### src/rtl/wide_add_seq.sv
// rtl/wide_add_seq.sv - multi-cycle wide add/sub sequencer driving a shared 16-bit adder slice
module wide_add_seq #(
  parameter int W   = 64,
  parameter int SEG = 16
) (
  input  logic           clk,
  input  logic           rst_n,
  input  logic           in_valid,
  output logic           in_ready,
  input  logic [W-1:0]   op_a,
  input  logic [W-1:0]   op_b,
  input  logic           op_sub,
  input  logic           op_cin,
  output logic [SEG-1:0] add_a,
  output logic [SEG-1:0] add_b,
  output logic           add_in,
  input  logic [SEG-1:0] add_sum,
  input  logic           add_coin,
  output logic           out_valid,
  input  logic           out_ready,
  output logic [W-1:0]   res_sum,
  output logic           res_cout,
  output logic           res_ovf
);

  localparam int N  = W / SEG;
  localparam int BW = (N > 1) ? $clog2(N) : 1;

  localparam logic [1:0] IDLE = 2'd0;
  localparam logic [1:0] RUN  = 2'd1;
  localparam logic [1:0] DONE = 2'd2;

  logic [1:0]     state;
  logic [BW-1:0]  beat;
  logic           carry;
  logic [W-1:0]   a_q;
  logic [W-1:0]   b_q;
  logic [W-1:0]   sum_q;
  logic           cout_q;
  logic           ovf_q;
  logic [SEG-1:0] seg_a;
  logic [SEG-1:0] seg_b;
  logic           last;

  assign last      = (beat == BW'(N - 1));
  assign in_ready  = (state == IDLE);
  assign out_valid = (state == DONE);
  assign res_sum   = sum_q;
  assign res_cout  = cout_q;
  assign res_ovf   = ovf_q;

  // Select the current segment of each operand (B already inverted for subtract)
  always_comb begin
    seg_a = '0;
    seg_b = '0;
    for (int i = 0; i < N; i++) begin
      if (beat == BW'(i)) begin
        seg_a = a_q[i*SEG +: SEG];
        seg_b = b_q[i*SEG +: SEG];
      end
    end
  end

  // Keep the shared adder inputs quiet whenever no segment is being issued
  always_comb begin
    add_a  = '0;
    add_b  = '0;
    add_in = 1'b0;
    if (state == RUN) begin
      add_a  = seg_a;
      add_b  = seg_b;
      add_in = carry;
    end
  end

  // Control FSM, operand latch, carry chain and result assembly
  always_ff @(posedge clk or negedge rst_n) begin
    if (!rst_n) begin
      state  <= IDLE;
      beat   <= '0;
      carry  <= 1'b0;
      a_q    <= '0;
      b_q    <= '0;
      sum_q  <= '0;
      cout_q <= 1'b0;
      ovf_q  <= 1'b0;
    end else begin
      case (state)
        IDLE: begin
          if (in_valid) begin
            a_q   <= op_a;
            b_q   <= op_sub ? ~op_b : op_b;
            carry <= op_sub | op_cin;
            beat  <= '0;
            state <= RUN;
          end
        end
        RUN: begin
          for (int i = 0; i < N; i++) begin
            if (beat == BW'(i)) sum_q[i*SEG +: SEG] <= add_sum;
          end
          carry <= add_coin;
          if (last) begin
            cout_q <= add_coin;
            ovf_q  <= (a_q[W-1] == b_q[W-1]) && (add_sum[SEG-1] != a_q[W-1]);
            state  <= DONE;
          end else begin
            beat <= beat + 1'b1;
          end
        end
        DONE: begin
          if (out_ready) state <= IDLE;
        end
        default: state <= IDLE;
      endcase
    end
  end

endmodule

### config.mk
export PLATFORM = ihp-sg13g2
export DESIGN_NAME = wide_add_seq
export DESIGN_NICKNAME = d
export VERILOG_FILES = /design/src/rtl/wide_add_seq.sv
export SDC_FILE = /design/constraint.sdc
export NUM_CORES = 1
export LEC_CHECK = 0
export CORE_MARGIN = 20
export CORE_UTILIZATION = 50
export DETAILED_ROUTE_END_ITERATION = 16
export DONT_BUFFER_PORTS = 1
export GPL_TIMING_DRIVEN = 1
export PLACE_DENSITY = 0.77
export RECOVER_POWER = 100
export SLEW_MARGIN = 5
export SYNTH_ARGS = -nofsm -noshare
export SYNTH_HDL_FRONTEND = slang
export SYNTH_SLANG_ARGS = --single-unit
### constraint.sdc
create_clock -name clk -period 1.1 [get_ports clk]
set_input_delay 0.165 -clock clk [delete_from_list [all_inputs] [get_ports clk]]
set_output_delay 0.165 -clock clk [all_outputs]
set_load 0.02 [all_outputs]
==> results of run 1 <==
## area by class of cell
| cell class | count | area [sq um] | share of cell area |
|---|---|---|---|
| inverters | 2 | 10.9 | 0.000500 |
| multi-input cells | 349 | 6290 | 0.289 |
| repair buffers | 247 | 4190 | 0.192 |
| clock buffers | 49 | 1500 | 0.0690 |
| flip-flops and latches | 199 | 9760 | 0.448 |
| clock inverters | 7 | 38.1 | 0.00175 |
## metal layers
metal	vias up	part of all wire	GRT usage
Metal2	2787	0.56	0.240
Metal5	-	0.00019	0
Metal4	2	0.026	0.00548
Metal1	2813	-	-
Metal3	105	0.42	0.138
## worst register-to-register path: cells and delay by family, from the launching register on
kind / cells / stage delay [ns]
buffers and inverters: 4 / 0.43
and+or+nand+nor: 2 / 0.31
DFF: 1 / 0.19
muxes: 1 / 0.19
## sequential cells by signal, summed over array words and instances, names as in the netlist
| register | cells |
|---|---|
| res_sum | 64 |
| res_ovf | 1 |
| res_cout | 1 |
| beat | 2 |
| b_q | 64 |
| state | 2 |
| carry | 1 |
| a_q | 64 |
## stage by stage
stage	TNS, ns	power [mW]
2_1_floorplan	0	23.6
3_3_place_gp	0	25.4
3_5_place_dp	-0.0474	25.7
4_1_cts	-7.78	33.7
5_1_grt	-26.64	35.7
6_report	-12.10	34.5
## cell families after synthesis
| group | after synthesis | synth area share |
|---|---|---|
| xor gates and xnor gates | 64 | 0.0559 |
| buffers and inverters | 45 | 0.0389 |
| muxes | 227 | 0.286 |
| and+or+nand+nor | 51 | 0.0281 |
| AOI/OAI and AO/OA | 7 | 0.00415 |
| DFF | 199 | 0.587 |
## power by group
group / internal, mW / switching [mW]
clock: 4.33 / 2.23
combinational: 6.93 / 3.74
sequential: 14.9 / 2.34
total: 26.1 / 8.31
## synthesized netlist by cell type (all sizes together)
| library cell | count |
|---|---|
| and2 | 33 |
| inv | 2 |
| nor2b | 2 |
| xor2 | 64 |
| nor3 | 1 |
| a21oi | 1 |
| nand2b | 6 |
| buf | 43 |
| mux2 | 195 |
| nand3b | 2 |
| mux4 | 32 |
| or2 | 2 |
| nand3 | 1 |
| nand2 | 1 |
| a21o | 1 |
| a22oi | 1 |
| o21ai | 4 |
| nor2 | 3 |
| dfrbpq | 199 |
## worst max-delay path by stage
stage / startpoint / end / depth (start not counted)
detailed placement: state[1] / b_q[21] / 6
finish: beat[0] / add_a[8] / 4
global route: beat[0] / add_a[8] / 4
floorplan: beat[0] / add_a[10] / 4
global placement: beat[1] / res_sum[44] / 5
CTS: beat[0] / add_a[8] / 4
## repair_timing
action	CTS	global route
gates cloned	0	0
setup buffers	19	14
setup endpoints to repair	71	141
hold buffers	138	16
resized for setup	84	42
pin swaps	25	13
hold endpoints to repair	199	13
==> qor.yml, run 1 <==
sta:
  setup_ws_ns: -0.195
  period_share: 1.18
  finalSetupViolCount: 167
  timing.fmax_mhz: 772
  fin_skew_ns: 0.00536
  maxSlewHeadroom: 0.886
  rsz0062_at_grt: "true"
  final_hold_viol_count: 53
  drv_fanout: 1
  drv_slew: 0
  period_minus_slack_ns: 1.29
  hold-worst-slack_ns: -0.0680
  worst_slew_pin_slew_ns: 0.285
placement:
  place_ws_ns: -0.0212
  place_inst: 612
  gp_congestion: 0.574
  hpwl_mm: 23.9
  numPortBuffers: 0
  placed_area_sq_mm: 0.0168
grt:
  grt_overflow: 0
  grt_max_degree: 189
  grt_pass1_wl_mm: 51.2
  grt_pass1_vias: 6097
  grt_antenna_before_repair: 0
  grt_use_total: 0.0930
critical_path:
  critPathTopFamily: "multiplexers"
  critPathSlowestCell: "mux4_1"
  cp_cell_sequence: "buf_8 -> buf_16 -> mux4_1 -> and2_2"
  worstSetupStartpointType: "flip-flop"
  reg2reg_depth: 7
  crit_arrival_ns: 1.13
  crit_buf_inv: 2
  criticalPathCategory: "reg -> out"
  rr_endpoint: "res_sum[0]"
  end_kind: "primary output"
  r2r_slack_ns: -0.13
  cpPeakStageDelay_ns: 0.23
  worstPathRequired_ns: 0.94
  r2r-start: "state[1]"
  path_max_fanout: 7
final_layout:
  drive_above_1_share: 0.183
  fin_area_sq_mm: 0.0218
  fin_nets: 999
  area_growth_pct: 31.2
  antennaDiodeCount: 0
  final_cell_mix: "mux2_1, dfrbpq_1, dlygate4sd3_1"
  finalNonFillerCells: 853
  utilization: 0.674
  fill_cells: 1243
logic_synthesis:
  avgSynthCellArea_sq_um: 28.0
  syn_area_sq_mm: 0.0166
  yosysTopAreaCell: "dfrbpq_1"
  netlist_instances: 593
  synth-seq-area-share: 0.587
  synth_fp_nets: 744
  ys_ff_latch: 199
  synth_area_leaders: "dfrbpq_1, mux2_1, mux4_1, xor2_1, buf_8"
  ys_types: 23
  ys_warn_count: 1
  synth_top_area_share: 0.587
route:
  wl_mm: 36.4
  drtAntennaViolNets: 0
  drtIter0Drc: 266
  metal3_length_mm: 15.2
  wl_metal4_um: 951
  drt_pass1_iterations: 4
  viasPerCell: 6.69
  vias: 5707
  drc: 0
  wl_per_cell_um: 42.7
  drt-metal2-wl_mm: 20.2
floorplanning:
  die-area_sq_mm: 0.0494
  die_h_um: 222
  die_w_um: 222
  start_util: 0.514
  rows: 47
  io_pins: 252
  coreArea_sq_mm: 0.0323
  nWellTaps: 0
clocking:
  cts_tree: "done"
  path_clk_slew_ns: 0.03
  cts_buffers: 49
  htreeDepth: 5
  root_buffer: "buf_8"
  cts_buffer_depth: 3
  clock-sinks: 199
  clk_latency_ns: 0.37
job:
  maxCapViolCount: 0
worst_hold_path:
  hp-class: "in -> async"
outcome:
  violations: "hold timing, fanout limit, setup timing"
  status: "finished, violations left"
power:
  ir_drop_mv: 15.1
  p_leak_nw: 913
  power_density_mw_per_mm2: 1580
Power figures use the tool's default switching activity.
==> run 2, diff against run 1 <==
CTS_BUF_LIST = sg13g2_buf_4   (was unset)
==> qor.yml, run 2 (synthesis results as in run 1) <==
route:
  top_layer: "Metal4"
  wl_metal4_mm: 1.14  # +20%
  drtAntennaViolNets: 0  # unchanged
  drt_pass1_iterations: 4  # unchanged
  wl_mm: 38.4  # +5.4%
  viasPerCell: 6.65  # -0.67%
  wl_per_cell_um: 43.1  # +0.84%
  drtIter0Drc: 341  # +28%
  drt-metal2-wl_mm: 21.7  # +7.2%
  drc: 0  # unchanged
  metal3_length_mm: 15.6  # +2.3%
  vias: 5928  # +3.9%
placement:
  gp_congestion: 0.574  # unchanged
  place_ws_ns: -0.0212  # unchanged
  numPortBuffers: 0  # unchanged
  placed_area_sq_mm: 0.0168  # unchanged
  hpwl_mm: 23.9  # unchanged
grt:
  grt_max_degree: 169  # -11%
  grt_use_total: 0.0942  # +0.00121
  grt_pass1_vias: 6079  # -0.30%
  grt_antenna_before_repair: 0  # unchanged
  grt_pass1_wl_mm: 51.5  # +0.70%
  grt_overflow: 0  # unchanged
critical_path:
  path_max_fanout: 7  # unchanged
  criticalPathCategory: "reg -> out"
  crit_arrival_ns: 1.18  # +0.05 ns
  rr_endpoint: "res_sum[9]"
  reg2reg_depth: 9  # +2
  worstSetupStartpointType: "flip-flop"
  worstPathRequired_ns: 0.94  # about the same
  setup.worst_path.start: "beat[0]"
  r2r_slack_ns: -0.16  # -0.03 ns
  end_kind: "primary output"
  r2r-start: "state[1]"
job:
  maxCapViolCount: 0  # unchanged
floorplanning:
  die_w_um: 222  # unchanged
  io_pins: 252  # unchanged
  start_util: 0.514  # unchanged
  die-area_sq_mm: 0.0494  # unchanged
  die_h_um: 222  # unchanged
  rows: 47  # unchanged
  coreArea_sq_mm: 0.0323  # unchanged
  nWellTaps: 0  # unchanged
clocking:
  cts_tree: "done"
  cts_buffers: 49  # unchanged
  htreeDepth: 5  # unchanged
  path_clk_slew_ns: 0.05  # +0.02 ns
  cts_buffer_depth: 3  # unchanged
  clock-sinks: 199  # unchanged
  root_buffer: "buf_4"
  clk_latency_ns: 0.39  # +0.02 ns
sta:
  timing.fmax_mhz: 745  # -3.5%
  rsz0062_at_grt: "true"
  finalSetupViolCount: 203  # +22%
  maxSlewHeadroom: 0.893  # +0.00726
  period_share: 1.22  # +0.0432
  drv_slew: 0  # unchanged
  setup_ws_ns: -0.242  # -0.0475 ns
  period_minus_slack_ns: 1.34  # +0.0475 ns
  finalSetupTns_ns: -18.45  # -6.35 ns
  worst_slew_pin_slew_ns: 0.267  # -0.0182 ns
  hold-worst-slack_ns: -0.0868  # -0.0188 ns
  fin_skew_ns: 0.00937  # +0.00401 ns
  drv_fanout: 1  # unchanged
  final_hold_viol_count: 31  # -42%
power:
  swShare: 0.253  # +0.0113
  power_density_mw_per_mm2: 1460  # -7.4%
  power.total_mw: 31.8  # -7.8%
  clockPowerShare: 0.107  # -0.083
  p_int_mw: 23.8  # -9.2%
  switching_power_mw: 8.02  # -3.4%
  p_leak_nw: 906  # -0.78%
  ir_drop_mv: 24.6  # +63%
  seq_power_share: 0.541  # +0.041
  comb_power_share: 0.352  # +0.042
worst_hold_path:
  hp-class: "in -> async"
outcome:
  status: "finished, violations left"
  violations: "hold timing, fanout limit, setup timing"
final_layout:
  area_growth_pct: 30.7
  antennaDiodeCount: 0  # unchanged
  fill_cells: 1259  # +1.3%
  fin_nets: 1038  # +3.9%
  drive_above_1_share: 0.183  # about the same
  final_common_cell: "dfrbpq_1"
  final_cell_mix: "dfrbpq_1, mux2_1, dlygate4sd3_1"
  fin_area_sq_mm: 0.0217  # -0.38%
run 2: cell count changes in the layout (fill, tap and decap cells not counted), sizes merged:
cell         change
dlygate4sd3     +31
buf              +8
run 2: power by group through the flow:
stage | Sequential (mW) | Clock, mW | Combinational, mW
3_5_place_dp | 17.2 | 0 | 8.51
3_3_place_gp | 17.1 | 0 | 8.34
5_1_grt | 17.5 | 3.77 | 11.8
2_1_floorplan | 16.5 | 0 | 7.12
6_report | 17.2 | 3.42 | 11.2
4_1_cts | 17.1 | 3.40 | 10.1
run 2: critical path, stage by stage (launching register included):
cell      delay (ns)
dfrbpq_2        0.21
buf_8           0.10
buf_16          0.09
mux4_1          0.25
and2_2          0.13
run 2: repair_timing:
action,in CTS,in global routing
pin swaps,25,13
resized for setup,91,51
cloned,0,0
hold buffers,138,47
setup buffers,20,17
setup endpoints to repair,84,191
hold endpoints to repair,229,37
run 2: cell type report:
cell class	instances	area, sq um	area share
multi-input cells	349	6310	0.290
flip-flops and latches	199	9750	0.449
clock inverters	7	38.1	0.00176
inverters	2	10.9	0.000501
clock buffers	49	711	0.0328
repair buffers	286	4890	0.225
run 2: layer usage:
layer / global-route usage / up-vias
Metal4: 0.00368 / 0
Metal2: 0.243 / 2932
Metal1: - / 2883
Metal5: 0 / -
Metal3: 0.142 / 113
run 2: worst max-delay path by stage:
stage | to | cells past startpoint
CTS | add_a[8] | 4
detailed placement | b_q[21] | 6
finish | add_b[1] | 4
floorplan | add_a[10] | 4
global placement | res_sum[44] | 5
global route | add_b[2] | 5
run 2: through the flow:
| step | util | instances |
|---|---|---|
| floorplan | - | 593 |
| global placement | 0.520 | 612 |
| detailed placement | 0.520 | 612 |
| CTS | 0.633 | 825 |
| global route | 0.672 | 892 |
| finish | 0.672 | 892 |
==> run 3, diff against run 2 <==
SKIP_LAST_GASP = 1   (was unset)
==> qor.yml, run 3 (synthesis results as in run 1) <==
critical_path:
  worstPathRequired_ns: 0.94  # about the same
  path_max_fanout: 7  # unchanged
  end_kind: "primary output"
  criticalPathCategory: "reg -> out"
  crit_arrival_ns: 1.17  # about the same
  worstSetupStartpointType: "flip-flop"
floorplanning:
  die_w_um: 222  # unchanged
  start_util: 0.514  # unchanged
  nWellTaps: 0  # unchanged
  die_h_um: 222  # unchanged
  io_pins: 252  # unchanged
  die-area_sq_mm: 0.0494  # unchanged
  coreArea_sq_mm: 0.0323  # unchanged
  rows: 47  # unchanged
grt:
  grt_antenna_before_repair: 0  # unchanged
  grt_pass1_vias: 6095  # +0.26%
  grt_pass1_wl_mm: 51.6  # about the same
  grt_max_degree: 169  # unchanged
  grt_use_total: 0.0943  # +0.0000989
  grt_overflow: 0  # unchanged
sta:
  period_share: 1.22  # -0.00528
  rsz0062_at_grt: "true"
  hold-worst-slack_ns: -0.0880  # -0.00123 ns
  period_minus_slack_ns: 1.34  # -0.00580 ns
  timing.fmax_mhz: 748  # +0.43%
  fin_skew_ns: 0.0107  # +0.00133 ns
  worst_slew_pin_slew_ns: 0.212  # -0.0548 ns
  finalSetupViolCount: 205  # +0.99%
  maxSlewHeadroom: 0.915  # +0.0219
  finalSetupTns_ns: -19.34  # -0.898 ns
  final_hold_viol_count: 81  # +160%
  setup_ws_ns: -0.237  # +0.00580 ns
  drv_fanout: 1  # unchanged
  drv_slew: 0  # unchanged
power:
  power_density_mw_per_mm2: 1470  # about the same
  ir_drop_mv: 24.6  # about the same
  p_int_mw: 23.8  # about the same
  switching_power_mw: 8.06  # +0.45%
  seq_power_share: 0.541  # about the same
  p_leak_nw: 904  # -0.18%
  swShare: 0.253  # +0.000728
  clockPowerShare: 0.107  # about the same
  comb_power_share: 0.352  # about the same
  power.total_mw: 31.8  # +0.16%
clocking:
  htreeDepth: 5  # unchanged
  cts_buffer_depth: 3  # unchanged
  cts_tree: "done"
  clk_latency_ns: 0.40  # about the same
  root_buffer: "buf_4"
  clock-sinks: 199  # unchanged
  path_clk_slew_ns: 0.05  # about the same
  cts_buffers: 49  # unchanged
route:
  viasPerCell: 6.67  # +0.31%
  vias: 5973  # +0.76%
  wl_mm: 38.8  # +1.0%
  wl_per_cell_um: 43.3  # +0.57%
  drc: 0  # unchanged
  drtIter0Drc: 321  # -5.9%
  drtAntennaViolNets: 0  # unchanged
  drt_pass1_iterations: 4  # unchanged
placement:
  hpwl_mm: 23.9  # unchanged
  gp_congestion: 0.574  # unchanged
  numPortBuffers: 0  # unchanged
final_layout:
  fin_nets: 1042  # +0.39%
  utilization: 0.672  # about the same
  fill_cells: 1254  # -0.40%
  regArea_sq_mm: 0.00976  # about the same
  area_growth_pct: 30.7  # about the same
  final_cell_mix: "mux2_1, dfrbpq_1, dlygate4sd3_1"
  drive_above_1_share: 0.184  # +0.00142
  antennaDiodeCount: 0  # unchanged
  multiInputGateArea_sq_mm: 0.00631  # unchanged
worst_hold_path:
  hp-class: "in -> async"
outcome:
  status: "finished, violations left"
  violations: "hold timing, fanout limit, setup timing"
job:
  maxCapViolCount: 0  # unchanged
## run 3: final cells by class
cell class,instances,share of cell area
multi-input cells,349,0.290
clock buffers,49,0.0327
flip-flops and latches,199,0.449
repair buffers,290,0.226
clock inverters,7,0.00175
inverters,2,0.000501
## run 3: critical path, cell delays in order (launching register included)
cell and delay [ns]:
dfrbpq_2 0.21, buf_8 0.10, buf_16 0.09, mux4_1 0.25, and2_2 0.13
## run 3: worst paths after layout
| check | startpoint | end | slack (ns) | cells past startpoint |
|---|---|---|---|---|
| hold reg to reg | b_q[12] | b_q[12] | 0.32 | 1 |
| min in group clk | op_sub | b_q[55] | -0.02 | 2 |
| setup / recovery | beat[0] | add_b[1] | -0.24 | 4 |
| hold / removal | rst_n | a_q[53] | -0.09 | 0 |
| max in group asynchronous | rst_n | res_sum[23] | 0.11 | 4 |
| setup reg to reg | state[1] | res_sum[2] | -0.13 | 8 |
## run 3: through the flow
| step | hold WS [ns] | area (sq um) | std cells | worst slack (ns) |
|---|---|---|---|---|
| after floorplan | 0.262 | 16600 | 593 | 0.0762 |
| after global placement | 0.295 | 16800 | 612 | 0.000152 |
| after detailed placement | 0.295 | 16800 | 612 | -0.0212 |
| after CTS | -0.0518 | 20400 | 825 | -0.263 |
| after global routing | -0.00523 | 21700 | 896 | -0.335 |
| final | -0.0880 | 21700 | 896 | -0.237 |
## run 3: what timing repair did
action / 4_1_cts / 5_1_grt
setup buffers: 20 / 22
gates cloned: 0 / 0
resized for setup: 83 / 58
pin swaps: 24 / 11
setup endpoints to repair: 84 / 192
hold buffers: 138 / 46
endpoints found under the hold margin: 229 / 37
## run 3: power by group through the flow
stage,clock (mW),sequential (mW),combinational (mW)
floorplan,0,16.5,7.12
global placement,0,17.1,8.34
detailed placement,0,17.2,8.51
CTS,3.40,17.1,10.0
global route,3.77,17.5,11.8
finish,3.42,17.2,11.2
## run 3: metal layers
metal | vias up | track usage | routed length [um]
Metal5 | - | 0 | 7
Metal4 | 2 | 0.00368 | 1130
Metal3 | 136 | 0.142 | 15800
Metal2 | 2939 | 0.243 | 21900
Metal1 | 2896 | - | -
